<file path="src/rtl/opc2_boot_loader_if.sv">
// Boot loader port bundle: byte-stream handshake, CPU memory request,
// shared memory port and loader status.
interface opc2_boot_loader_if;
    logic       load_start;
    logic [7:0] rx_data;
    logic       rx_valid;
    logic       rx_ready;
    logic       cpu_reset_b;
    logic [9:0] cpu_address;
    logic       cpu_rnw;
    logic [7:0] cpu_wdata;
    logic [9:0] mem_address;
    logic       mem_we;
    logic [7:0] mem_wdata;
    logic       busy;
    logic       done;
    logic       error;

    // Host / CPU / memory side
    modport master (
        output load_start, rx_data, rx_valid, cpu_address, cpu_rnw, cpu_wdata,
        input  rx_ready, cpu_reset_b, mem_address, mem_we, mem_wdata, busy, done, error
    );

    // Loader side
    modport slave (
        input  load_start, rx_data, rx_valid, cpu_address, cpu_rnw, cpu_wdata,
        output rx_ready, cpu_reset_b, mem_address, mem_we, mem_wdata, busy, done, error
    );
endinterface

</file>
<file path="src/rtl/opc2_boot_loader.sv">
// OPC2 boot loader: receives a length-prefixed image over a byte stream,
// writes it to memory from LOAD_BASE, checks an optional 8-bit sum and
// releases the CPU from reset once the image is accepted.
module opc2_boot_loader #(
    parameter logic [9:0] LOAD_BASE = 10'h100,
    parameter bit         CSUM_EN   = 1'b1
) (
    input  logic               clk,
    input  logic               reset_b,
    opc2_boot_loader_if.slave  bus
);

    typedef enum logic [2:0] {
        S_IDLE,
        S_LEN_HI,
        S_LEN_LO,
        S_DATA,
        S_CSUM,
        S_RUN,
        S_ERROR
    } state_t;

    state_t     state_q, state_d;
    logic [1:0] len_hi_q;
    logic [9:0] remain_q;
    logic [7:0] sum_q;
    logic [9:0] ptr_q;
    logic       ld_we_q;
    logic [9:0] ld_addr_q;
    logic [7:0] ld_wdata_q;
    logic       rx_ready_q;
    logic       cpu_reset_b_q;
    logic       busy_q;
    logic       done_q;
    logic       error_q;
    logic       xfer;

    // Next-state decode; a transfer is only possible in a receiving state
    always_comb begin
        xfer    = bus.rx_valid && rx_ready_q;
        state_d = state_q;
        case (state_q)
            S_IDLE:   if (bus.load_start) state_d = S_LEN_HI;
            S_LEN_HI: if (xfer) state_d = S_LEN_LO;
            S_LEN_LO: begin
                if (xfer) begin
                    if ({len_hi_q, bus.rx_data} == 10'd0)
                        state_d = CSUM_EN ? S_CSUM : S_RUN;
                    else
                        state_d = S_DATA;
                end
            end
            S_DATA:   if (xfer && remain_q == 10'd1) state_d = CSUM_EN ? S_CSUM : S_RUN;
            S_CSUM:   if (xfer) state_d = (bus.rx_data == sum_q) ? S_RUN : S_ERROR;
            S_RUN,
            S_ERROR:  if (bus.load_start) state_d = S_LEN_HI;
            default:  state_d = S_IDLE;
        endcase
    end

    // FSM, datapath and registered outputs. rx_ready follows the next state so
    // it is high exactly while receiving; status lags the state by one cycle,
    // which lets the final data write land before done hands the port over.
    always_ff @(posedge clk or negedge reset_b) begin
        if (!reset_b) begin
            state_q       <= S_IDLE;
            len_hi_q      <= '0;
            remain_q      <= '0;
            sum_q         <= '0;
            ptr_q         <= LOAD_BASE;
            ld_we_q       <= 1'b0;
            ld_addr_q     <= '0;
            ld_wdata_q    <= '0;
            rx_ready_q    <= 1'b0;
            cpu_reset_b_q <= 1'b0;
            busy_q        <= 1'b0;
            done_q        <= 1'b0;
            error_q       <= 1'b0;
        end else begin
            state_q       <= state_d;
            rx_ready_q    <= state_d inside {S_LEN_HI, S_LEN_LO, S_DATA, S_CSUM};
            busy_q        <= state_q inside {S_LEN_HI, S_LEN_LO, S_DATA, S_CSUM};
            done_q        <= (state_q == S_RUN);
            cpu_reset_b_q <= (state_q == S_RUN);
            error_q       <= (state_q == S_ERROR);
            ld_we_q       <= 1'b0;
            if (xfer) begin
                case (state_q)
                    S_LEN_HI: len_hi_q <= bus.rx_data[1:0];
                    S_LEN_LO: begin
                        remain_q <= {len_hi_q, bus.rx_data};
                        sum_q    <= '0;
                        ptr_q    <= LOAD_BASE;
                    end
                    S_DATA: begin
                        ld_we_q    <= 1'b1;
                        ld_addr_q  <= ptr_q;
                        ld_wdata_q <= bus.rx_data;
                        sum_q      <= sum_q + bus.rx_data;
                        ptr_q      <= ptr_q + 10'd1;
                        remain_q   <= remain_q - 10'd1;
                    end
                    default: ;
                endcase
            end
        end
    end

    // Memory port: CPU pass-through while running, loader otherwise
    always_comb begin
        bus.rx_ready    = rx_ready_q;
        bus.cpu_reset_b = cpu_reset_b_q;
        bus.busy        = busy_q;
        bus.done        = done_q;
        bus.error       = error_q;
        if (done_q) begin
            bus.mem_address = bus.cpu_address;
            bus.mem_wdata   = bus.cpu_wdata;
            bus.mem_we      = ~bus.cpu_rnw;
        end else begin
            bus.mem_address = ld_addr_q;
            bus.mem_wdata   = ld_wdata_q;
            bus.mem_we      = ld_we_q;
        end
    end

endmodule

</file>
<file path="src/flat_wrapper.sv">
// flat-port wrapper written by rule: the top's interface ports become plain ports
module opc2_boot_loader_flat 
#(
    parameter logic [9:0] LOAD_BASE = 10'h100,
    parameter bit         CSUM_EN   = 1'b1
)
  (clk, reset_b, bus_load_start, bus_rx_data, bus_rx_valid, bus_cpu_address, bus_cpu_rnw, bus_cpu_wdata, bus_rx_ready, bus_cpu_reset_b, bus_mem_address, bus_mem_we, bus_mem_wdata, bus_busy, bus_done, bus_error);
  opc2_boot_loader_if bus_i ();
  input  logic clk;
  input  logic reset_b;
  input wire logic [$bits(bus_i.load_start)-1:0] bus_load_start;
  input wire logic [$bits(bus_i.rx_data)-1:0] bus_rx_data;
  input wire logic [$bits(bus_i.rx_valid)-1:0] bus_rx_valid;
  input wire logic [$bits(bus_i.cpu_address)-1:0] bus_cpu_address;
  input wire logic [$bits(bus_i.cpu_rnw)-1:0] bus_cpu_rnw;
  input wire logic [$bits(bus_i.cpu_wdata)-1:0] bus_cpu_wdata;
  output wire logic [$bits(bus_i.rx_ready)-1:0] bus_rx_ready;
  output wire logic [$bits(bus_i.cpu_reset_b)-1:0] bus_cpu_reset_b;
  output wire logic [$bits(bus_i.mem_address)-1:0] bus_mem_address;
  output wire logic [$bits(bus_i.mem_we)-1:0] bus_mem_we;
  output wire logic [$bits(bus_i.mem_wdata)-1:0] bus_mem_wdata;
  output wire logic [$bits(bus_i.busy)-1:0] bus_busy;
  output wire logic [$bits(bus_i.done)-1:0] bus_done;
  output wire logic [$bits(bus_i.error)-1:0] bus_error;
  assign bus_i.load_start = bus_load_start;
  assign bus_i.rx_data = bus_rx_data;
  assign bus_i.rx_valid = bus_rx_valid;
  assign bus_i.cpu_address = bus_cpu_address;
  assign bus_i.cpu_rnw = bus_cpu_rnw;
  assign bus_i.cpu_wdata = bus_cpu_wdata;
  assign bus_rx_ready = bus_i.rx_ready;
  assign bus_cpu_reset_b = bus_i.cpu_reset_b;
  assign bus_mem_address = bus_i.mem_address;
  assign bus_mem_we = bus_i.mem_we;
  assign bus_mem_wdata = bus_i.mem_wdata;
  assign bus_busy = bus_i.busy;
  assign bus_done = bus_i.done;
  assign bus_error = bus_i.error;
  opc2_boot_loader #(.LOAD_BASE(LOAD_BASE), .CSUM_EN(CSUM_EN)) u_core (.clk(clk), .reset_b(reset_b), .bus(bus_i));
endmodule
</file>
<file path="config.mk">
export PLATFORM = asap7
export DESIGN_NAME = opc2_boot_loader_flat
export DESIGN_NICKNAME = d
export VERILOG_FILES = /design/src/rtl/opc2_boot_loader_if.sv /design/src/rtl/opc2_boot_loader.sv /design/src/flat_wrapper.sv
export SDC_FILE = /design/constraint.sdc
export NUM_CORES = 1
export LEC_CHECK = 0
export BUFFER_PORTS_ARGS = -buffer_cell BUFx2_ASAP7_75t_R
export CORE_MARGIN = 1
export CORE_UTILIZATION = 59
export CORNER = TC
export CTS_CLUSTER_SIZE = 25
export DETAILED_ROUTE_END_ITERATION = 16
export GPL_TIMING_DRIVEN = 0
export PLACE_DENSITY = 0.8
export SYNTH_ARGS = -nofsm -noshare
export SYNTH_HDL_FRONTEND = slang
export SYNTH_SLANG_ARGS = --single-unit
</file>
<file path="constraint.sdc">
# times in ps, capacitances in fF
create_clock -name clk -period 435 [get_ports clk]
set_clock_uncertainty 15 [all_clocks]
set_input_delay 108.75 -clock clk [delete_from_list [all_inputs] [get_ports clk]]
set_output_delay 108.75 -clock clk [all_outputs]
set_load 2 [all_outputs]
</file>
* Yosys cells after proc, flatten, opt, wreduce, memory -nomap -nowiden
Index checks and enable logic that the tools add are counted.
** Word-level totals
- Register bits after elaboration :: 56
- Output and inout port bits :: 24
- Word-level logic and storage cells :: 55
** Cells by class
- Add/sub/neg operators :: 3
- Equality and inequality tests :: 12
- Multiplexer cells :: 16
- Bitwise operators :: 1
- Reductions and logical operators :: 11
** Operator list (number)
- 10-bit case mux with 2 select lines :: 2
- 3-bit two-way mux :: 6
- 8-bit case mux with 2 select lines :: 1
- 3-bit case mux with 5 select lines :: 1
- 3-bit by 2-bit equality test with 1-bit output (second input constant) :: 4
- 3-bit equality test (second input constant) :: 4
- 10-bit by 1-bit adder with 10-bit output (second input constant) :: 1
- 10-bit by 1-bit equality test with 1-bit output (second input constant) :: 1
- 10-bit zero test :: 1
- 10-bit two-way mux :: 1
- 10-bit by 1-bit subtractor with 10-bit output (second input constant) :: 1
- 8-bit adder :: 1
- 8-bit equality test :: 1
- 8-bit two-way mux :: 1
- 4-bit nonzero test :: 2
- 3-bit by 1-bit equality test with 1-bit output (second input constant) :: 2
- 2-bit AND reduction :: 3
- 3-bit zero test :: 1
- 1-bit two-way mux :: 3
- 3-bit OR reduction :: 1
- 1-bit logical AND :: 2
- 2-bit two-way mux :: 1
- 2-bit nonzero test :: 1
- 1-bit NOT :: 1

* Longest topological paths before layout
Gate-level depths: netlist of the first run.
- Word-level depth :: 6
- Depth in mapped cells :: 12
- Gate-level depth less buffers :: 11

* Least setup slack after synthesis of the first run
Ideal clock, no wire load.
- Path type :: input-to-reg
- Start :: input bus_rx_data[2]
- End :: register u_core.sum_q[6]
- Data arrival time :: 389.6 ps
- Data required time :: 400.8 ps
- Slack :: 11.2 ps
- Stages on the path :: 12
- Buffers on the path :: 1
- Cell sequence :: BUFx2 -> INVx1 -> AOI22x1 -> AO221x1 -> AND3x1 -> MAJx2 -> INVx1 -> FAx1 -> XOR2x2 -> AND3x1 -> OA21x2 -> AO21x1
** On the way
- Word-level cells in the longest chain between the ends :: 2
** RTL lines
- start, declared :: RTL line flat_wrapper.sv:12 : input wire logic [$bits(bus_i.rx_data)-1:0] bus_rx_data;
- 8-bit adder :: RTL line opc2_boot_loader.sv:99 : sum_q <= sum_q + bus.rx_data;
- 8-bit case mux with 2 select lines :: RTL line opc2_boot_loader.sv:88 : case (state_q)
- end signal, assigned :: RTL line opc2_boot_loader.sv:99
- end, declared :: RTL line opc2_boot_loader.sv:26 : logic [7:0] sum_q;
No other way between the ends.
A chain may end at the register's enable or synchronous reset.

* Worst setup path after layout of the first run
- Start :: register u_core.sum_q[1]
- End :: register u_core.sum_q[6]
** On the way
- Word-level cells in the longest chain between the ends :: 2
** RTL lines (RTL line)
- 8-bit adder :: opc2_boot_loader.sv:99
- 8-bit case mux with 2 select lines :: opc2_boot_loader.sv:88
No other way between the ends.

==> out/qor.txt, run 1 <==
Worst vdd ir - 2670 uV
Unrepaired setup endpoints after global routing - no
Ant diodes - 0
Worst reg2reg startpoint - u_core.sum_q[1]
Adder-Cell Fraction of Synth Area - 1.26%
Layout cell share with drive strength beyond 1 - 28.6%
# IOs - 55
Largest family of logic cells by synthesized area - compound AO/OA/AOI/OAI gates
Pins Over Slew Limit - 0
Count of final setup violators - 0
First-pass GRT wire length - 1770 um
CP startpoint - u_core.sum_q[1]
Worst R2R Setup Slack - 27 ps
Die height - 11.5 um
Post-CTS setup buffers - 0
Clk buf depth - 2
Yosys reg bits - 56
Fmax - 2450 MHz
Initial Util - 61.4%
M3 WL post-DR - 565 um
Worst Path Arrival - 439 ps
Area Overhead vs Synth - 16.1%
Synth Warn # - 1
Synth area leaders - DFFASRHQNx1 40%, AO21x1 6.6%, AND3x1 6.2%, NAND2x1 4.6%, INVx1 3.9%
GRT Overall Usage - 10.0%
Crit path kind - register to register
CTS root buffer - BUFx2
First drt pass iteration count - 5
Asr flop ratio synth - 100%
Period utilisation layout - 93.8%
Row count - 34
Initial DRC Count - 120
Worst setup endpoint - u_core.sum_q[6]
Area post-placement - 61.3 um2
CP endpoint kind - register
Final net count - 544
Hpwl dp - 815 um
Design area - 61.8 um2
GRT Residual Overflow - 0
Status - finished, final reports clean
Hold depth - 1
Max cap viols - 0
CP max FO - 5
Count of input and output buffers - 50
Post-DR vias/cell - 7.01
Simple-gate share of the synthesized area - 23.1%
Total number of vias - 4059
Worst-Skew Late Latency - 60 ps
Fillcell total - 469
CTS tree - built
RR Endpoint - u_core.sum_q[6]
Largest net degree at the start of global routing - 57
H-tree levels - 2
Worst Reg-to-Reg Cells - 11
Residual DRC - 0
CTS sink count - 56
Wire length per cell - 1.84 um
Overall power - 0.000543 W
Area leader, netlist - DFFASRHQNx1
Post-synthesis xor/xnor area fraction - 3.64%
Post-synthesis sequential area ratio - 39.9%
Top_reg_cell synth - DFFASRHQNx1
Antenna-violating nets left - 0
Fraction of the mapped netlist area in compound gates - 24.3%
Cell Pwr Density - 8790 nW/um2
Hold buffer count at cts - 0
Leakage power - 43.2 nW
Count of final hold-check violations - 0
M2 wire length - 352 um
Minimum clock period - 408 ps
DIE AREA - 132 um2
Slew HR - 17.9%
Synthesized area - 53.2 um2
Yosys top cell area share - 39.9%
M4 wire length - 121 um
Worst Tran Pin Value - 263 ps
Total CTS buffers - 5
Worst hold path class - register to register
Synth Instances - 399
Core ar. - 86.8 um2
Placer Congestion - 0.533
Final WL - 1070 um
Worst-path clk slew - 51 ps
CP required - 466 ps
Vias in the first global route - 3843
Syn Area/Cell - 0.133 um2
Highest metal used - M5
CP Launch Type - register
Library cells used by synthesis - 35
Die X - 11.5 um
[kinds of logic (layout without fill, tap and decap cells)]
family	Yosys count	in the layout
AOI/OAI and AO/OA	117	117
other	1	56
and+or+nand+nor	136	136
buffers and inverters	73	130
xor gates and xnor gates	12	12
adders and majority gates	4	4
DFF	56	56
[routing by layer]
layer | GRT usage, % | vias up
M3 | 22.0 | 275
M1 | - | 1537
M2 | 22.8 | 2218
M5 | 2.04 | 0
M4 | 1.88 | 29
M7 | 0 | -
M6 | 0 | 0
[sequential cells by signal (all words and copies together) (netlist names)]
register                count
u_core.ld_wdata_q           8
u_core.state_q              3
u_core.bus.error            1
u_core.bus.busy             1
u_core.bus.cpu_reset_b      1
u_core.ptr_q               10
u_core.remain_q            10
u_core.len_hi_q             2
u_core.ld_addr_q           10
u_core.ld_we_q              1
u_core.bus.rx_ready         1
u_core.sum_q                8
[critical path: stages, from the launching register on]
cell and delay [ps]:
DFFASRHQNx1 87, INVx1 32, AO22x1 37, AO221x1 34, AND3x1 21, MAJx2 28
INVx1 13, FAx1 21, XOR2x2 43, AND3x1 25, OA21x2 21, AO21x1 15
[placed cells by master (no fill, tap or decap), drive strengths merged, types with 12 or more instances in the layout]
cell type	instances
OA21	19
INV	50
DFFASRHQN	56
OAI21	16
NAND2	28
TIEHI	56
AOI21	12
BUF	80
AND3	38
AO21	40
AND2	18
OR3	18
[worst min path at each step]
stage                             start                  end  slack (ps)
floorplan           u_core.ld_addr_q[8]  u_core.ld_addr_q[8]          45
global placement    u_core.ld_addr_q[2]  u_core.ld_addr_q[2]          46
detailed placement  u_core.ld_addr_q[4]  u_core.ld_addr_q[4]          47
CTS                 u_core.ld_addr_q[4]  u_core.ld_addr_q[4]          44
global route        u_core.ld_addr_q[8]  u_core.ld_addr_q[8]          47
finish              u_core.ld_addr_q[4]  u_core.ld_addr_q[4]          43
[stage by stage]
| step | setup WS, ps | hold WS (ps) | TNS (ps) | std cells | util [%] |
|---|---|---|---|---|---|
| after floorplan | 11.2 | 44.5 | 0 | 454 | - |
| after global placement | -5.32 | 46.2 | -5.32 | 572 | 70.6 |
| after detailed placement | -11.7 | 46.7 | -11.7 | 572 | 70.6 |
| after CTS | 11.5 | 44.2 | 0 | 579 | 71.2 |
| after global routing | 10.1 | 47.0 | 0 | 579 | 71.2 |
| final | 26.8 | 43.4 | 0 | 579 | 71.2 |
[cell usage after synthesis, types with 5 or more instances]
master,number
INVx1,47
OR4x1,7
OA211x2,6
XNOR2x2,9
AND4x1,8
AOI22x1,5
AOI21x1,12
AND2x2,18
BUFx2,21
NOR2x1,11
NAND2x1,28
AO21x1,40
OA21x2,19
AND3x1,38
OAI21x1,16
DFFASRHQNx1,56
AO221x1,6
OR3x1,18
AO22x1,6
[power by group]
| group | internal [W] | total [W] | switching, W |
|---|---|---|---|
| Combinational | 0.000132 | 0.000245 | 0.000114 |
| Sequential | 0.000192 | 0.000235 | 0.0000430 |
| Clock | 0.0000139 | 0.0000625 | 0.0000486 |
[layout make-up]
class                           instances  area, um2  share of cell area, %
Sequential cell                        56       21.2                   34.4
Timing Repair Buffer                   50       3.65                   5.90
Tie cell                               56       2.45                   3.96
Clock inverter                          2      0.146                  0.236
Tap cell                               68       1.98                   3.21
Clock buffer                            5      0.365                  0.590
Buffer                                 25       2.00                   3.23
Inverter                               48       2.13                   3.45
Multi-Input combinational cell        269       27.8                   45.1
[what timing repair did]
action                                  CTS  global route
resized for setup                         0             1
endpoints found under the setup margin    0             1
endpoints found under the hold margin     0             0
(Power assumes the default switching activity.)
==> inputs of run 2 (changes only) <==
--- a/config.mk
+++ b/config.mk
@@ -5,14 +5,15 @@
 export SDC_FILE = /design/constraint.sdc
 export NUM_CORES = 1
 export LEC_CHECK = 0
+export ABC_AREA = 1
 export BUFFER_PORTS_ARGS = -buffer_cell BUFx2_ASAP7_75t_R
 export CORE_MARGIN = 1
-export CORE_UTILIZATION = 59
+export CORE_UTILIZATION = 58
 export CORNER = TC
 export CTS_CLUSTER_SIZE = 25
 export DETAILED_ROUTE_END_ITERATION = 16
 export GPL_TIMING_DRIVEN = 0
-export PLACE_DENSITY = 0.8
+export PLACE_DENSITY = 0.79
 export SYNTH_ARGS = -nofsm -noshare
 export SYNTH_HDL_FRONTEND = slang
 export SYNTH_SLANG_ARGS = --single-unit
==> out/qor.txt, run 2 <==
Library cells used by synthesis - 36 (was 35)
CP max FO - 11 (was 5)
Row count - 34 (unchanged)
Period utilisation layout - 91.6% (was 93.8%)
Synth Warn # - 1 (unchanged)
Leakage power - 39.2 nW (was 43.2 nW)
Worst Path Arrival - 275 ps (was 439 ps)
H-tree levels - 2 (unchanged)
First-pass GRT wire length - 1520 um (was 1770 um)
CP endpoint kind - output pin (was register)
Final WL - 940 um (was 1070 um)
Hpwl dp - 748 um (was 815 um)
Total CTS buffers - 5 (unchanged)
Residual DRC - 0 (unchanged)
Asr flop ratio synth - 100% (unchanged)
Count leader, synth - NOR2x1 (was DFFASRHQNx1)
CP required - 311 ps (was 466 ps)
Ant diodes - 0 (unchanged)
Worst-path clk slew - 52 ps (was 51 ps)
CTS sink count - 56 (unchanged)
CP Launch Type - register (unchanged)
# IOs - 55 (unchanged)
Hold buffer count at cts - 0 (unchanged)
Post-CTS setup buffers - 0 (unchanged)
Worst Reg-to-Reg Cells - 10 (was 11)
First drt pass iteration count - 4 (was 5)
Yosys reg bits - 56 (unchanged)
Pins Over Slew Limit - 0 (unchanged)
Minimum clock period - 398 ps (was 408 ps)
Regs by FF count - u_core.ld_addr_q (10), u_core.ptr_q (10), u_core.remain_q (10) (unchanged)
Cts repair resizes - 0 (unchanged)
Largest net degree at the start of global routing - 57 (unchanged)
Total number of vias - 3576 (was 4059)
Antenna-violating nets left - 0 (unchanged)
Worst-Skew Late Latency - 60 ps (about the same)
Wire length per cell - 1.68 um (was 1.84 um)
CTS root buffer - BUFx2 (unchanged)
Clk buf depth - 2 (unchanged)
Synth Instances - 373 (was 399)
Syn Area/Cell - 0.136 um2 (was 0.133 um2)
Unrepaired setup endpoints after global routing - no (unchanged)
Synthesized area - 50.8 um2 (was 53.2 um2)
Final net count - 522 (was 544)
Max cap viols - 0 (unchanged)
Yosys top cell area share - 41.8% (was 39.9%)
Placer Congestion - 0.577 (was 0.533)
Die height - 11.4 um (was 11.5 um)
Most common cell after layout, fill and taps aside - BUFx2 (unchanged)
Post-synth top cells - 64 x NOR2x1, 56 x DFFASRHQNx1, 53 x AO21x1 (was 56 x DFFASRHQNx1, 47 x INVx1, 40 x AO21x1)
Die X - 11.4 um (was 11.5 um)
Initial DRC Count - 66 (was 120)
Synth area leaders - DFFASRHQNx1 42%, NOR2x1 11%, AO21x1 9.1%, NAND2x1 6.0%, INVx1 3.8% (was DFFASRHQNx1 40%, AO21x1 6.6%, AND3x1 6.2%, NAND2x1 4.6%, INVx1 3.9%)
Crit path kind - register to output pin (was register to register)
Core ar. - 85.3 um2 (was 86.8 um2)
Status - finished, final reports clean (unchanged)
Layout cell share with drive strength beyond 1 - 23.1% (was 28.6%)
WHS - 39.2 ps (was 43.4 ps)
Vias in the first global route - 3256 (was 3843)
Worst vdd ir - 3870 uV (was 2670 uV)
Worst Tran Pin Value - 254 ps (was 263 ps)
Top_reg_cell synth - DFFASRHQNx1 (unchanged)
Post-synthesis sequential area ratio - 41.8% (was 39.9%)
GRT Residual Overflow - 0 (unchanged)
Area Overhead vs Synth - 17.8% (was 16.1%)
Post-Route Setup TNS - 0 ps (unchanged)
Slew HR - 20.6% (was 17.9%)
Count of final hold-check violations - 0 (unchanged)
Area leader, netlist - DFFASRHQNx1 (unchanged)
Count of input and output buffers - 54 (was 50)
Fmax - 2510 MHz (was 2450 MHz)
Hold depth - 1 (unchanged)
Initial Util - 59.6% (was 61.4%)
CTS tree - built (unchanged)
GRT Overall Usage - 9.19% (was 10.0%)
Commonest cells after routing, fill and taps aside - 70 x BUFx2, 64 x NOR2x1, 56 x DFFASRHQNx1, 56 x TIEHIx1, 53 x AO21x1 (was 76 x BUFx2, 56 x DFFASRHQNx1, 56 x TIEHIx1)
Cell Pwr Density - 12700 nW/um2 (was 8790 nW/um2)
DIE AREA - 129 um2 (was 132 um2)
Post-DR vias/cell - 6.41 (was 7.01)
Count of final setup violators - 0 (unchanged)
Worst hold path class - register to register (unchanged)
run 2: changes by cell type after synthesis, moves of 6 or more:
cell / previous run / this run
NOR2x1: 11 / 64
XOR2x2: 2 / 8
AND4x1: 8 / 0
NAND2x1: 28 / 35
OA21x2: 19 / 7
AND2x2: 18 / 6
NAND3x1: 1 / 7
OR3x1: 18 / 3
AO21x1: 40 / 53
AND3x1: 38 / 11
BUFx2: 21 / 11
run 2: power by group:
part / internal, W / leakage (nW) / switching, W
Clock: 0.0000237 / 0.827 / 0.0000487
Sequential: 0.000227 / 9.42 / 0.0000632
Combinational: 0.000189 / 28.9 / 0.000208
Total: 0.000439 / 39.2 / 0.000320
run 2: area by class of cell:
class	instances	area (um2)
multi-input combinational	253	26.1
inverter	49	2.27
fill	475	25.4
sequential	56	21.2
timing repair buffer	54	3.94
clock buffer	6	0.569
clock inverter	2	0.160
tie	56	2.45
buffer	14	1.24
tap	68	1.98
run 2: through the flow:
step / setup WS, ps / total power [W] / utilization [%] / area (um2) / std cells
2_1_floorplan: 94.1 / 0.000619 / - / 53.2 / 428
3_3_place_gp: 49.4 / 0.000687 / 69.4 / 59.2 / 550
3_5_place_dp: 46.6 / 0.000693 / 69.4 / 59.2 / 550
4_1_cts: 35.4 / 0.000762 / 70.2 / 59.9 / 558
5_1_grt: 24.4 / 0.000788 / 70.2 / 59.9 / 558
6_report: 36.6 / 0.000760 / 70.2 / 59.9 / 558
run 2: layer usage:
layer	wire [um]	GRT usage, %	vias to the layer above
M1	-	-	1376
M3	468	19.3	212
M2	346	21.2	1963
M7	0	0	-
M6	0	0	0
M4	104	2.40	25
M5	21	1.92	0
run 2: critical path: stages (launching register included):
cell and delay [ps]:
DFFASRHQNx1 69, INVx1 15, BUFx2 40, BUFx2 43, BUFx2 26, BUFx2 20
run 2: cells by family after synthesis:
| logic type | Yosys count | synth area share, % |
|---|---|---|
| DFF | 56 | 41.8 |
| other | 1 | 0.0860 |
| xor gates and xnor gates | 13 | 4.13 |
| and+or+nand+nor | 136 | 25.4 |
| adders and majority gates | 4 | 1.32 |
| AOI/OAI and AO/OA | 100 | 20.4 |
| buffers and inverters | 63 | 6.91 |
run 2: final timing paths:
kind                                   startpoint            endpoint  slack (ps)
setup / recovery           u_core.bus.cpu_reset_b            bus_done          37
hold / removal                 u_core.remain_q[7]  u_core.remain_q[7]          39
setup reg to reg                  u_core.sum_q[2]     u_core.sum_q[6]         111
hold reg to reg                u_core.remain_q[7]  u_core.remain_q[7]          39
max in group asynchronous                 reset_b     u_core.ptr_q[8]         225
min in group asynchronous                 reset_b     u_core.sum_q[6]          70
==> inputs of run 3 (changes only) <==
--- a/config.mk
+++ b/config.mk
@@ -14,6 +14,7 @@
 export DETAILED_ROUTE_END_ITERATION = 16
 export GPL_TIMING_DRIVEN = 0
 export PLACE_DENSITY = 0.79
+export REMOVE_ABC_BUFFERS = 1
 export SYNTH_ARGS = -nofsm -noshare
 export SYNTH_HDL_FRONTEND = slang
 export SYNTH_SLANG_ARGS = --single-unit
==> constraint.sdc (replaced) <==
# times in ps, capacitances in fF
create_clock -name clk -period 440 [get_ports clk]
set_clock_uncertainty 15 [all_clocks]
set_input_delay 110 -clock clk [delete_from_list [all_inputs] [get_ports clk]]
set_output_delay 110 -clock clk [all_outputs]
set_load 2 [all_outputs]
==> out/qor.txt, run 3 (synthesized netlist as in run 2, its figures left out) <==
Leakage power - 38.9 nW (was 39.2 nW)
Area Overhead vs Synth - 16.9% (was 17.8%)
Initial Util - 59.6% (unchanged)
CTS root buffer - BUFx2 (unchanged)
CTS sink count - 56 (unchanged)
Worst hold path class - register to register (unchanged)
Hold buffer count at cts - 0 (unchanged)
CP required - 315 ps (was 311 ps)
Final worst slack - 24.0 ps (was 36.6 ps)
Fin util - 69.7% (was 70.2%)
Most common cell after layout, fill and taps aside - NOR2x1 (was BUFx2)
M2 wire length - 320 um (was 346 um)
Initial DRC Count - 88 (was 66)
Design area - 59.4 um2 (was 59.9 um2)
Fmax - 2400 MHz
Core ar. - 85.3 um2 (unchanged)
Worst Tran Pin Value - 257 ps (was 254 ps)
Final WL - 885 um (was 940 um)
Clk buf depth - 2 (unchanged)
Ant diodes - 0 (unchanged)
M3 WL post-DR - 443 um (was 468 um)
# IOs - 55 (unchanged)
Total number of vias - 3527 (was 3576)
Wire length per cell - 1.61 um (was 1.68 um)
RR Endpoint - u_core.ld_addr_q[8] (was u_core.sum_q[6])
Period utilisation layout - 94.5%
Die X - 11.4 um (unchanged)
Worst R2R Setup Slack - 49 ps (was 111 ps)
CTS tree - built (unchanged)
Hpwl dp - 696 um (was 748 um)
Final std cells w/o fill - 548 (was 558)
Worst Reg-to-Reg Cells - 8 (was 10)
GRT Overall Usage - 8.79% (was 9.19%)
Largest net degree at the start of global routing - 57 (unchanged)
Final net count - 513 (was 522)
Pins Over Slew Limit - 0 (unchanged)
Vias in the first global route - 3373 (was 3256)
Worst vdd ir - 3040 uV (was 3870 uV)
CP max FO - 16 (was 11)
First-pass GRT wire length - 1480 um (was 1520 um)
Crit path kind - register to output pin (unchanged)
Post-DR vias/cell - 6.44 (was 6.41)
Post-Place Cells - 541 (was 550)
Worst Path Arrival - 291 ps (was 275 ps)
CP endpoint kind - output pin (unchanged)
Max cap viols - 0 (unchanged)
Worst-Skew Late Latency - 60 ps (about the same)
Hold path startpoint - u_core.remain_q[7] (unchanged)
Hold depth - 1 (unchanged)
Worst-path clk slew - 48 ps (was 52 ps)
Placer Congestion - 0.550 (was 0.577)
Antenna-violating nets left - 0 (unchanged)
WHS - 39.6 ps (was 39.2 ps)
Slew HR - 19.7% (was 20.6%)
Residual DRC - 0 (unchanged)
Minimum clock period - 416 ps
CP Launch Type - register (unchanged)
Worst reg2reg startpoint - u_core.state_q[2] (was u_core.sum_q[2])
H-tree levels - 2 (unchanged)
Commonest cells after routing, fill and taps aside - 64 x NOR2x1, 60 x BUFx2, 56 x DFFASRHQNx1, 56 x TIEHIx1, 53 x AO21x1 (was 70 x BUFx2, 64 x NOR2x1, 56 x DFFASRHQNx1, 56 x TIEHIx1, 53 x AO21x1)
Die height - 11.4 um (unchanged)
GRT Residual Overflow - 0 (unchanged)
Area post-placement - 58.8 um2 (was 59.2 um2)
Cell Pwr Density - 12500 nW/um2 (was 12700 nW/um2)
DIE AREA - 129 um2 (unchanged)
Layout cell share with drive strength beyond 1 - 21.7% (was 23.1%)
Row count - 34 (unchanged)
Status - finished, final reports clean (unchanged)
M4 wire length - 81 um (was 104 um)
Count of input and output buffers - 54 (unchanged)
First drt pass iteration count - 3 (was 4)
Place WS - 32.9 ps (was 46.6 ps)
Unrepaired setup endpoints after global routing - no (unchanged)
Count of final setup violators - 0 (unchanged)
Count of final hold-check violations - 0 (unchanged)
Regs by FF count - u_core.ld_addr_q (10), u_core.ptr_q (10), u_core.remain_q (10) (unchanged)
Total CTS buffers - 5 (unchanged)
Worst hold endpoint - u_core.remain_q[7] (unchanged)
run 3: changes by cell type in the layout (fill, tap and decap cells not counted):
| cell | before | now |
|---|---|---|
| BUFx10 | 1 | 3 |
| BUFx12f | 1 | 0 |
| BUFx2 | 70 | 60 |
| BUFx3 | 2 | 0 |
| BUFx6f | 0 | 3 |
| INVx1 | 44 | 43 |
| INVx2 | 4 | 5 |
| INVx3 | 1 | 0 |
| INVx4 | 1 | 0 |
run 3: worst max path at each step:
stage / start / to / slack (ps) / cells after the start
3_3_place_gp: bus_rx_valid / u_core.ld_addr_q[1] / -69 / 7
2_1_floorplan: bus_rx_valid / u_core.ld_addr_q[1] / 12 / 6
6_report: u_core.bus.cpu_reset_b / bus_mem_wdata[2] / 24 / 6
4_1_cts: u_core.bus.cpu_reset_b / bus_mem_wdata[5] / 7 / 6
3_5_place_dp: bus_rx_valid / u_core.ld_addr_q[7] / 33 / 9
5_1_grt: u_core.bus.cpu_reset_b / bus_mem_wdata[1] / 12 / 6
run 3: critical path: stages (launching register included):
cell and delay, ps:
DFFASRHQNx1 72, INVx2 29, BUFx10 35, BUFx10 29, NOR2x1 12, AO21x1 23
BUFx2 21
run 3: power by group:
group	leakage, nW	switching [W]	total (W)	internal (W)
clock	0.716	0.0000446	0.0000680	0.0000234
sequential	9.42	0.0000686	0.000293	0.000225
combinational	28.7	0.000198	0.000384	0.000186
total	38.9	0.000311	0.000745	0.000434
run 3: cell type report:
| class | instances | area (um2) |
|---|---|---|
| flip-flops and latches | 56 | 21.2 |
| inverters | 49 | 2.29 |
| fillers | 453 | 25.8 |
| well taps | 68 | 1.98 |
| repair buffers | 59 | 4.78 |
| multi-input cells | 253 | 26.1 |
| tie cells | 56 | 2.45 |
| clock buffers | 7 | 0.642 |
run 3: repair_timing:
| action | 4_1_cts | 5_1_grt |
|---|---|---|
| setup buffers | 0 | 0 |
| setup endpoints to repair | 0 | 8 |
| resized for setup | 0 | 1 |
run 3: through the flow:
| step | power [W] | TNS, ps |
|---|---|---|
| detailed placement | 0.000683 | 0 |
| global placement | 0.000672 | -1208 |
| global route | 0.000774 | 0 |
| CTS | 0.000747 | 0 |
| finish | 0.000745 | 0 |
| floorplan | 0.000607 | 0 |
run 3: metal layers:
| metal | vias to the layer above | global-route usage [%] | part of all wire, % |
|---|---|---|---|
| M7 | - | 0 | 0 |
| M6 | 0 | 0 | 0 |
| M4 | 42 | 1.66 | 9.2 |
| M2 | 1925 | 20.0 | 36 |
| M3 | 203 | 18.3 | 50 |
| M5 | 0 | 2.91 | 4.5 |
| M1 | 1357 | - | - |
